## src/rtl/program_loader.sv

```systemverilog
// Packs a received byte stream (MSB first) into 32-bit instructions and writes
// them to consecutive instruction-RAM words until HALT_WORD or the RAM is full.
module program_loader #(
    parameter int                 RAM_WIDTH  = 32,
    parameter int                 RAM_DEPTH  = 2048,
    parameter int                 BYTE_WIDTH = 8,
    parameter logic [RAM_WIDTH-1:0] HALT_WORD = 32'hFFFF_FFFF
) (
    input  logic                  i_clk,
    input  logic                  i_rst,
    input  logic                  i_start,
    input  logic [BYTE_WIDTH-1:0] i_rx_data,
    input  logic                  i_rx_done,
    output logic [RAM_WIDTH-1:0]  o_addra,
    output logic [RAM_WIDTH-1:0]  o_dina,
    output logic                  o_wea,
    output logic                  o_ena,
    output logic                  o_busy,
    output logic                  o_done,
    output logic                  o_overflow,
    output logic [RAM_WIDTH-1:0]  o_word_count
);

    localparam logic [RAM_WIDTH-1:0] LAST_INDEX = RAM_WIDTH'(RAM_DEPTH - 1);

    typedef enum logic [1:0] {
        IDLE,
        RECV,
        WRITE,
        DONE
    } state_t;

    state_t               state;
    logic [1:0]           byte_cnt;
    logic [RAM_WIDTH-1:0] pack;
    logic [RAM_WIDTH-1:0] word;
    logic [RAM_WIDTH-1:0] pack_next;

    // New byte enters at the bottom, so the first byte of a word ends up in the MSBs.
    assign pack_next = {pack[RAM_WIDTH-BYTE_WIDTH-1:0], i_rx_data};

    // o_word_count doubles as the word index: both clear together and advance on every write.
    // NOTE: all state here is sequential, so every assignment is non-blocking; mixing
    // blocking writes into a clocked block creates simulation/synthesis ordering mismatches.
    always_ff @(posedge i_clk or posedge i_rst) begin
        if (i_rst) begin
            state        <= IDLE;
            byte_cnt     <= '0;
            pack         <= '0;
            word         <= '0;
            o_addra      <= '0;
            o_dina       <= '0;
            o_wea        <= 1'b0;
            o_ena        <= 1'b0;
            o_busy       <= 1'b0;
            o_done       <= 1'b0;
            o_overflow   <= 1'b0;
            o_word_count <= '0;
        end else begin
            o_wea <= 1'b0;
            o_ena <= 1'b0;
            case (state)
                IDLE: begin
                    if (i_start) begin
                        state        <= RECV;
                        byte_cnt     <= '0;
                        o_word_count <= '0;
                        o_overflow   <= 1'b0;
                        o_busy       <= 1'b1;
                    end
                end
                RECV: begin
                    if (i_rx_done) begin
                        pack <= pack_next;
                        if (byte_cnt == 2'd3) begin
                            word     <= pack_next;
                            byte_cnt <= '0;
                            state    <= WRITE;
                        end else begin
                            byte_cnt <= byte_cnt + 2'd1;
                        end
                    end
                end
                WRITE: begin
                    o_wea        <= 1'b1;
                    o_ena        <= 1'b1;
                    o_addra      <= o_word_count;
                    o_dina       <= word;
                    o_word_count <= o_word_count + 1'b1;
                    // A strobe arriving here is the first byte of the next word.
                    if (i_rx_done) begin
                        pack     <= pack_next;
                        byte_cnt <= 2'd1;
                    end
                    if (word == HALT_WORD) begin
                        state  <= DONE;
                        o_busy <= 1'b0;
                        o_done <= 1'b1;
                    end else if (o_word_count == LAST_INDEX) begin
                        state      <= DONE;
                        o_busy     <= 1'b0;
                        o_done     <= 1'b1;
                        o_overflow <= 1'b1;
                    end else begin
                        state <= RECV;
                    end
                end
                DONE: begin
                    if (i_start) begin
                        state        <= RECV;
                        byte_cnt     <= '0;
                        o_word_count <= '0;
                        o_overflow   <= 1'b0;
                        o_done       <= 1'b0;
                        o_busy       <= 1'b1;
                    end
                end
                default: state <= IDLE;
            endcase
        end
    end

endmodule
```

## config.mk

```make
export PLATFORM = ihp-sg13g2
export DESIGN_NAME = program_loader
export DESIGN_NICKNAME = d
export VERILOG_FILES = /design/src/rtl/program_loader.sv
export SDC_FILE = /design/constraint.sdc
export NUM_CORES = 1
export LEC_CHECK = 0
export BUFFER_PORTS_ARGS = -buffer_cell sg13g2_buf_1
export CAP_MARGIN = 30
export CORE_ASPECT_RATIO = 1.75
export CORE_MARGIN = 25
export CORE_UTILIZATION = 45
export CTS_CLUSTER_DIAMETER = 150
export CTS_CLUSTER_SIZE = 7
export DETAILED_ROUTE_END_ITERATION = 12
export PLACE_DENSITY = 0.77
export SETUP_SLACK_MARGIN = 0.4
export SYNTH_ARGS = -nofsm -noshare
export SYNTH_HDL_FRONTEND = slang
export SYNTH_SLANG_ARGS = --single-unit
export TNS_END_PERCENT = 20
```

## constraint.sdc

```tcl
create_clock -name i_clk -period 4.2 [get_ports i_clk]
set_input_delay 0.63 -clock i_clk [delete_from_list [all_inputs] [get_ports i_clk]]
set_output_delay 0.63 -clock i_clk [all_outputs]
set_load 0.03 [all_outputs]
```

---- Word-level counts from Yosys, hierarchy flattened ----
Index checks and enable logic that the tools add are counted.
storage, ports and cells
  ROM bits ................................ 0
  output and inout port bits .............. 101
  RAM bits ................................ 0
  memories kept ........................... 0
  input bits .............................. 12
  latch bits .............................. 0
  register bits after elaboration ......... 160
operators by class
  mux-type cells .......................... 24
  divide/modulo/power cells ............... 0
  reduce and logical (&&, ||, !) cells .... 13
  magnitude comparators ................... 0
  bitwise gates (word level) .............. 0
  add/subtract/negate cells ............... 2
  shift-type cells ........................ 0
  equality and inequality tests ........... 14
  $mul .................................... 0
operators by type and width
  operator                                                number
  case mux 32 bit (2 select lines)                        1
  adder 32 x 1 -> 32 bit (second input constant)          1
  == test 32 x 11 -> 1 bit (second input constant)        1
  == test 32 bit (second input constant)                  1
  2-to-1 mux 32 bit                                       1
  2-to-1 mux 2 bit                                        9
  AND reduction 3 bit                                     5
  inequality test 2 bit (second input constant)           6
  case mux 2 bit (3 select lines)                         2
  2-to-1 mux 1 bit                                        8
  == test 2 bit (second input constant)                   3
  case mux 1 bit (2 select lines)                         3
  AND reduction 2 bit                                     2
  AND reduction 4 bit                                     1
  nonzero test 2 bit                                      2
  OR reduction 2 bit                                      2
  inequality test 3 bit (second input constant)           1
  adder 2 x 1 -> 2 bit (second input constant)            1
  == test 2 x 1 -> 1 bit (second input constant)          1
  logical NOT 2 bit                                       1
  inequality test 2 x 1 -> 1 bit (second input constant)  1

---- Depth between registers and ports, before layout ----
  word-level depth ........................ 4
  mapped depth ............................ 9
  gate-level depth less buffers ........... 6

---- Worst setup path after synthesis ----
Ideal clock, no wire load.
  path type ............................... in2reg
  from .................................... in i_start
  to ...................................... reg o_word_count[10]
  data required time ...................... 4.076 ns
  path buffers ............................ 1
  stages on the path ...................... 6
  setup time .............................. 0.124 ns
  arrival ................................. 1.314 ns
  setup slack ............................. 2.762 ns
  cells stage by stage .................... nand2_1 > o21ai_1 > buf_2 > nand4_1 > or3_1 > a21oi_1
between the ends
  longest elaborated chain between the ends .. 2
RTL lines
  item                                      RTL line  text
  start, declared                           11        input logic i_start,
  inequality test 2 x 1 -> 1 bit (no line)  --
  AND reduction 2 bit (no line)             --
  end signal, assigned                      89        o_word_count <= o_word_count + 1'b1;
  end, declared                             21        output logic [RAM_WIDTH-1:0] o_word_count
Every way passes these cells.
A chain may end at the register's enable or synchronous reset.

---- Final worst setup path ----
  from .................................... reg state[0]
  to ...................................... reg pack[12]
between the ends
  longest elaborated chain between the ends .. 3
  elaborated cells between the ends (all ways) .. 4
RTL lines
  item                                                     RTL line  text
  start, declared                                          33        state_t state;
  start signal, assigned                                   47        state <= IDLE;
  start signal, assigned                                   65        state <= RECV;
  start signal, assigned                                   78        state <= WRITE;
  == test 2 bit or == test 2 x 1 -> 1 bit (tied branches)  62        case (state)
  OR reduction 2 bit (no line) *                           --
  AND reduction 2 bit (no line) *                          --
  end signal, assigned                                     74        pack <= pack_next;
  end signal, assigned                                     92        pack <= pack_next;
  end, declared                                            35        logic [RAM_WIDTH-1:0] pack;
Every way passes the cells marked *; elsewhere a longest branch is shown, timed or not.

==> reports/metrics.json <==
{
  "floorplanning": {
    "io-pin-count": 113,
    "area_enclosed_by_the_die_boundary_sq_mm": 0.0475,
    "floorplan.core_area_sq_mm": 0.0270,
    "fp.dieH_um": 270,
    "fp.dieW_um": 176,
    "initial_utilization_pct": 46.2,
    "tapcell.inserted": 0,
    "row_count": 57
  },
  "min_path": {
    "worstHoldPathCells": 2,
    "hp-start": "o_addra[20]",
    "hold-path-endpoint": "o_addra[20]",
    "hold_path_class": "flip-flop to flip-flop"
  },
  "global_routing": {
    "grt_antenna_before_repair": 0,
    "first_pass_grt_wire_length_um": 37500,
    "grtUsageTotal_pct": 6.98,
    "grt.overflow.total": 0,
    "via_count_of_the_first_global_routing_pass": 5024,
    "grt_max_degree": 17
  },
  "clocking": {
    "cts_resized": 0,
    "cts.htree.levels": 5,
    "clk_latency_ns": 0.37,
    "hold_buffers": 0,
    "root_buffer": "buf_8",
    "clock_tree.buffer_depth": 3,
    "numClockSinks": 160,
    "tritoncts_buffers": 49,
    "worst_path_clk_slew_ns": 0.03,
    "cts.repair_timing.setup_buffer_count": 0,
    "clock_tree_from_tritoncts": "done"
  },
  "setup_path": {
    "worst-setup-path-type": "flip-flop to flip-flop",
    "rrSetupSlack_ns": 2.29,
    "timing.critical_path.from": "state[0]",
    "timing.critical_path.cells": "inv_1 -> nand2_1 -> inv_2 -> o21ai_1 -> buf_1 -> buf_1 -> mux2_1",
    "critical_path.slowest_cell": "o21ai_1",
    "timing.rr.start": "state[0]",
    "critPathArrivalTime_ns": 2.15,
    "critPathMostFrequentCell": "buf_1",
    "critical_path.startpoint_type": "flip-flop",
    "crit_path_max_incr_delay_ns": 0.39,
    "cp_max_fo": 8,
    "critical_path_required_ns": 4.44,
    "timing.rr.end": "pack[12]",
    "reg2regPathDepth": 7,
    "worst_setup_path_end_kind": "flip-flop"
  },
  "routing": {
    "drtPass1Iterations": 6,
    "final_antenna_net_count": 0,
    "routed-via-count": 4831,
    "drt_first_iter_violations": 299,
    "wirelength_um": 24500,
    "routed_wire_length_per_instance_um": 33.9,
    "vias_per_cell": 6.69,
    "drc": 0
  },
  "layout": {
    "finalCoreUtilization_pct": 54.9,
    "commonest_non_fill_non_tap_cells_in_the_layout": "buf_1, dfrbpq_1, mux2_1",
    "layout.filler_cells": 1343,
    "finish.net_count": 736,
    "final-instance-count-excl-fill": 722,
    "area_occupied_by_multi_input_gates_sq_mm": 0.00414,
    "fin_area_sq_mm": 0.0148,
    "layout_commonest_cell": "buf_1",
    "seq_area_sq_mm": 0.00784,
    "area.growth.synth_to_final_pct": 18.8,
    "post_route_cells_drive_above_1_share_pct": 8.17,
    "antenna-diode-count": 0
  },
  "power_and_ir_drop": {
    "max-vdd-ir-drop_mv": 5.31,
    "switching_share_pct": 22.1,
    "share_clk_of_total_power_pct": 30.0,
    "seq_power_share_pct": 54.7,
    "power_internal_w": 0.00422,
    "p_leak_nw": 878,
    "p_per_area_mw_per_mm2": 366,
    "comb_power_share_pct": 15.4,
    "design_power_w": 0.00542,
    "netSwitchingPower_w": 0.00120
  },
  "yosys": {
    "synthCells": 544,
    "mappedNetlistArea_sq_mm": 0.0125,
    "synth_fp_nets": 556,
    "synth_sequential_area_ratio_pct": 62.8,
    "synth_area_per_cell_sq_um": 22.9,
    "yosysWarningCount": 1,
    "synth.lib_cells_used.distinct": 36,
    "synth-seq-cells": 160
  },
  "status": {
    "violations": "fanout limit",
    "status": "complete, but fails checks"
  },
  "timing": {
    "setup_viol_count_final": 0,
    "fmax_ghz": 0.523,
    "fin_worst_skew_ns": 0.00832,
    "fin_tns_setup_ns": 0,
    "tightestPinTransition_ns": 0.476,
    "report.final.hold_viol_count": 0,
    "finalCritPeriodShare_pct": 45.5,
    "slew_limit_headroom_pct": 81.0,
    "grt_setup_unrepaired": "false",
    "timing_max_transition_violations_final": 0,
    "timing.final.crit_period_ns": 1.91,
    "drv_fanout": 1
  },
  "place": {
    "io_buffers": 112,
    "dp_cells": 673,
    "postPlaceCellArea_sq_mm": 0.0133,
    "dp.final_hpwl_um": 18500,
    "routabilityCongestion": 0.562
  },
  "flow_run": {
    "max-cap-violations": 0
  }
}
layout make-up:
type,count,share of cell area (%)
clock buffer,49,10.2
multi-input combinational,325,28.0
sequential,160,52.9
timing repair buffer,167,8.18
inverter,21,0.784
synth_stat cells, drive strengths merged:
library cell | n | area (sq um)
a21o | 4 | 50.8
a21oi | 12 | 114
a221oi | 1 | 14.5
a22oi | 7 | 75.9
and2 | 6 | 54.4
and3 | 3 | 38.1
and4 | 2 | 29.0
buf | 38 | 376
dfrbpq | 160 | 7840
inv | 21 | 116
mux2 | 111 | 2010
nand2 | 32 | 236
nand2b | 4 | 36.3
nand3 | 14 | 127
nand3b | 1 | 12.7
nand4 | 28 | 305
nor2 | 28 | 207
nor2b | 1 | 9.07
nor3 | 6 | 61.7
nor4 | 12 | 174
o21ai | 31 | 281
or2 | 2 | 20.0
or3 | 4 | 50.8
or4 | 1 | 14.5
xnor2 | 4 | 58.1
xor2 | 11 | 160
per-stage QoR:
stage	setup slack, ns	hold WS [ns]
finish	2.29	0.283
global route	2.09	0.307
CTS	2.25	0.284
detailed placement	2.02	0.277
global placement	2.13	0.271
floorplan	0.639	0.287
routing by layer:
layer	vias up	routed length (um)	global-route usage, %
Metal5	-	15	0
Metal4	4	796	0.327
Metal3	122	10800	10.7
Metal2	2291	12900	17.6
Metal1	2414	-	-
power groups by stage:
stage / combinational [W] / clock (W) / sequential, W
detailed placement: 0.000836 / 0 / 0.00297
finish: 0.000833 / 0.00163 / 0.00296
global route: 0.000904 / 0.00171 / 0.00301
CTS: 0.000847 / 0.00164 / 0.00297
global placement: 0.000817 / 0 / 0.00296
floorplan: 0.000495 / 0 / 0.00305
registers in the layout, indices dropped and copies added (netlist names):
name and count:
state 2, pack 24, o_overflow 1, word 32, o_ena 1, o_busy 1
byte_cnt 2, o_word_count 32, o_addra 32, o_done 1, o_dina 32
logic make-up after synthesis:
| group | count (synthesis) | share of synthesized area (%) |
|---|---|---|
| AOI/OAI and AO/OA | 55 | 4.30 |
| muxes | 111 | 16.1 |
| and+or+nand+nor | 144 | 11.0 |
| xor gates and xnor gates | 15 | 1.75 |
| buffers and inverters | 59 | 3.94 |
| DFF | 160 | 62.8 |
how the worst max path moves through the flow:
stage | to | slack, ns | depth (start not counted)
floorplan | byte_cnt[0] | 0.64 | 1
global placement | o_word_count[10] | 2.13 | 8
detailed placement | o_word_count[10] | 2.02 | 8
CTS | pack[12] | 2.25 | 7
global route | pack[12] | 2.09 | 7
finish | pack[12] | 2.29 | 7
worst max-delay path: cells and delay by family (launching register included):
family / cells / cell delay, ns
AND/OR/NAND/NOR: 1 / 0.19
AO/OA/AOI/OAI: 1 / 0.39
multiplexers: 1 / 0.22
buffers and inverters: 4 / 0.75
flip-flops: 1 / 0.23
(Power assumes the default switching activity.)
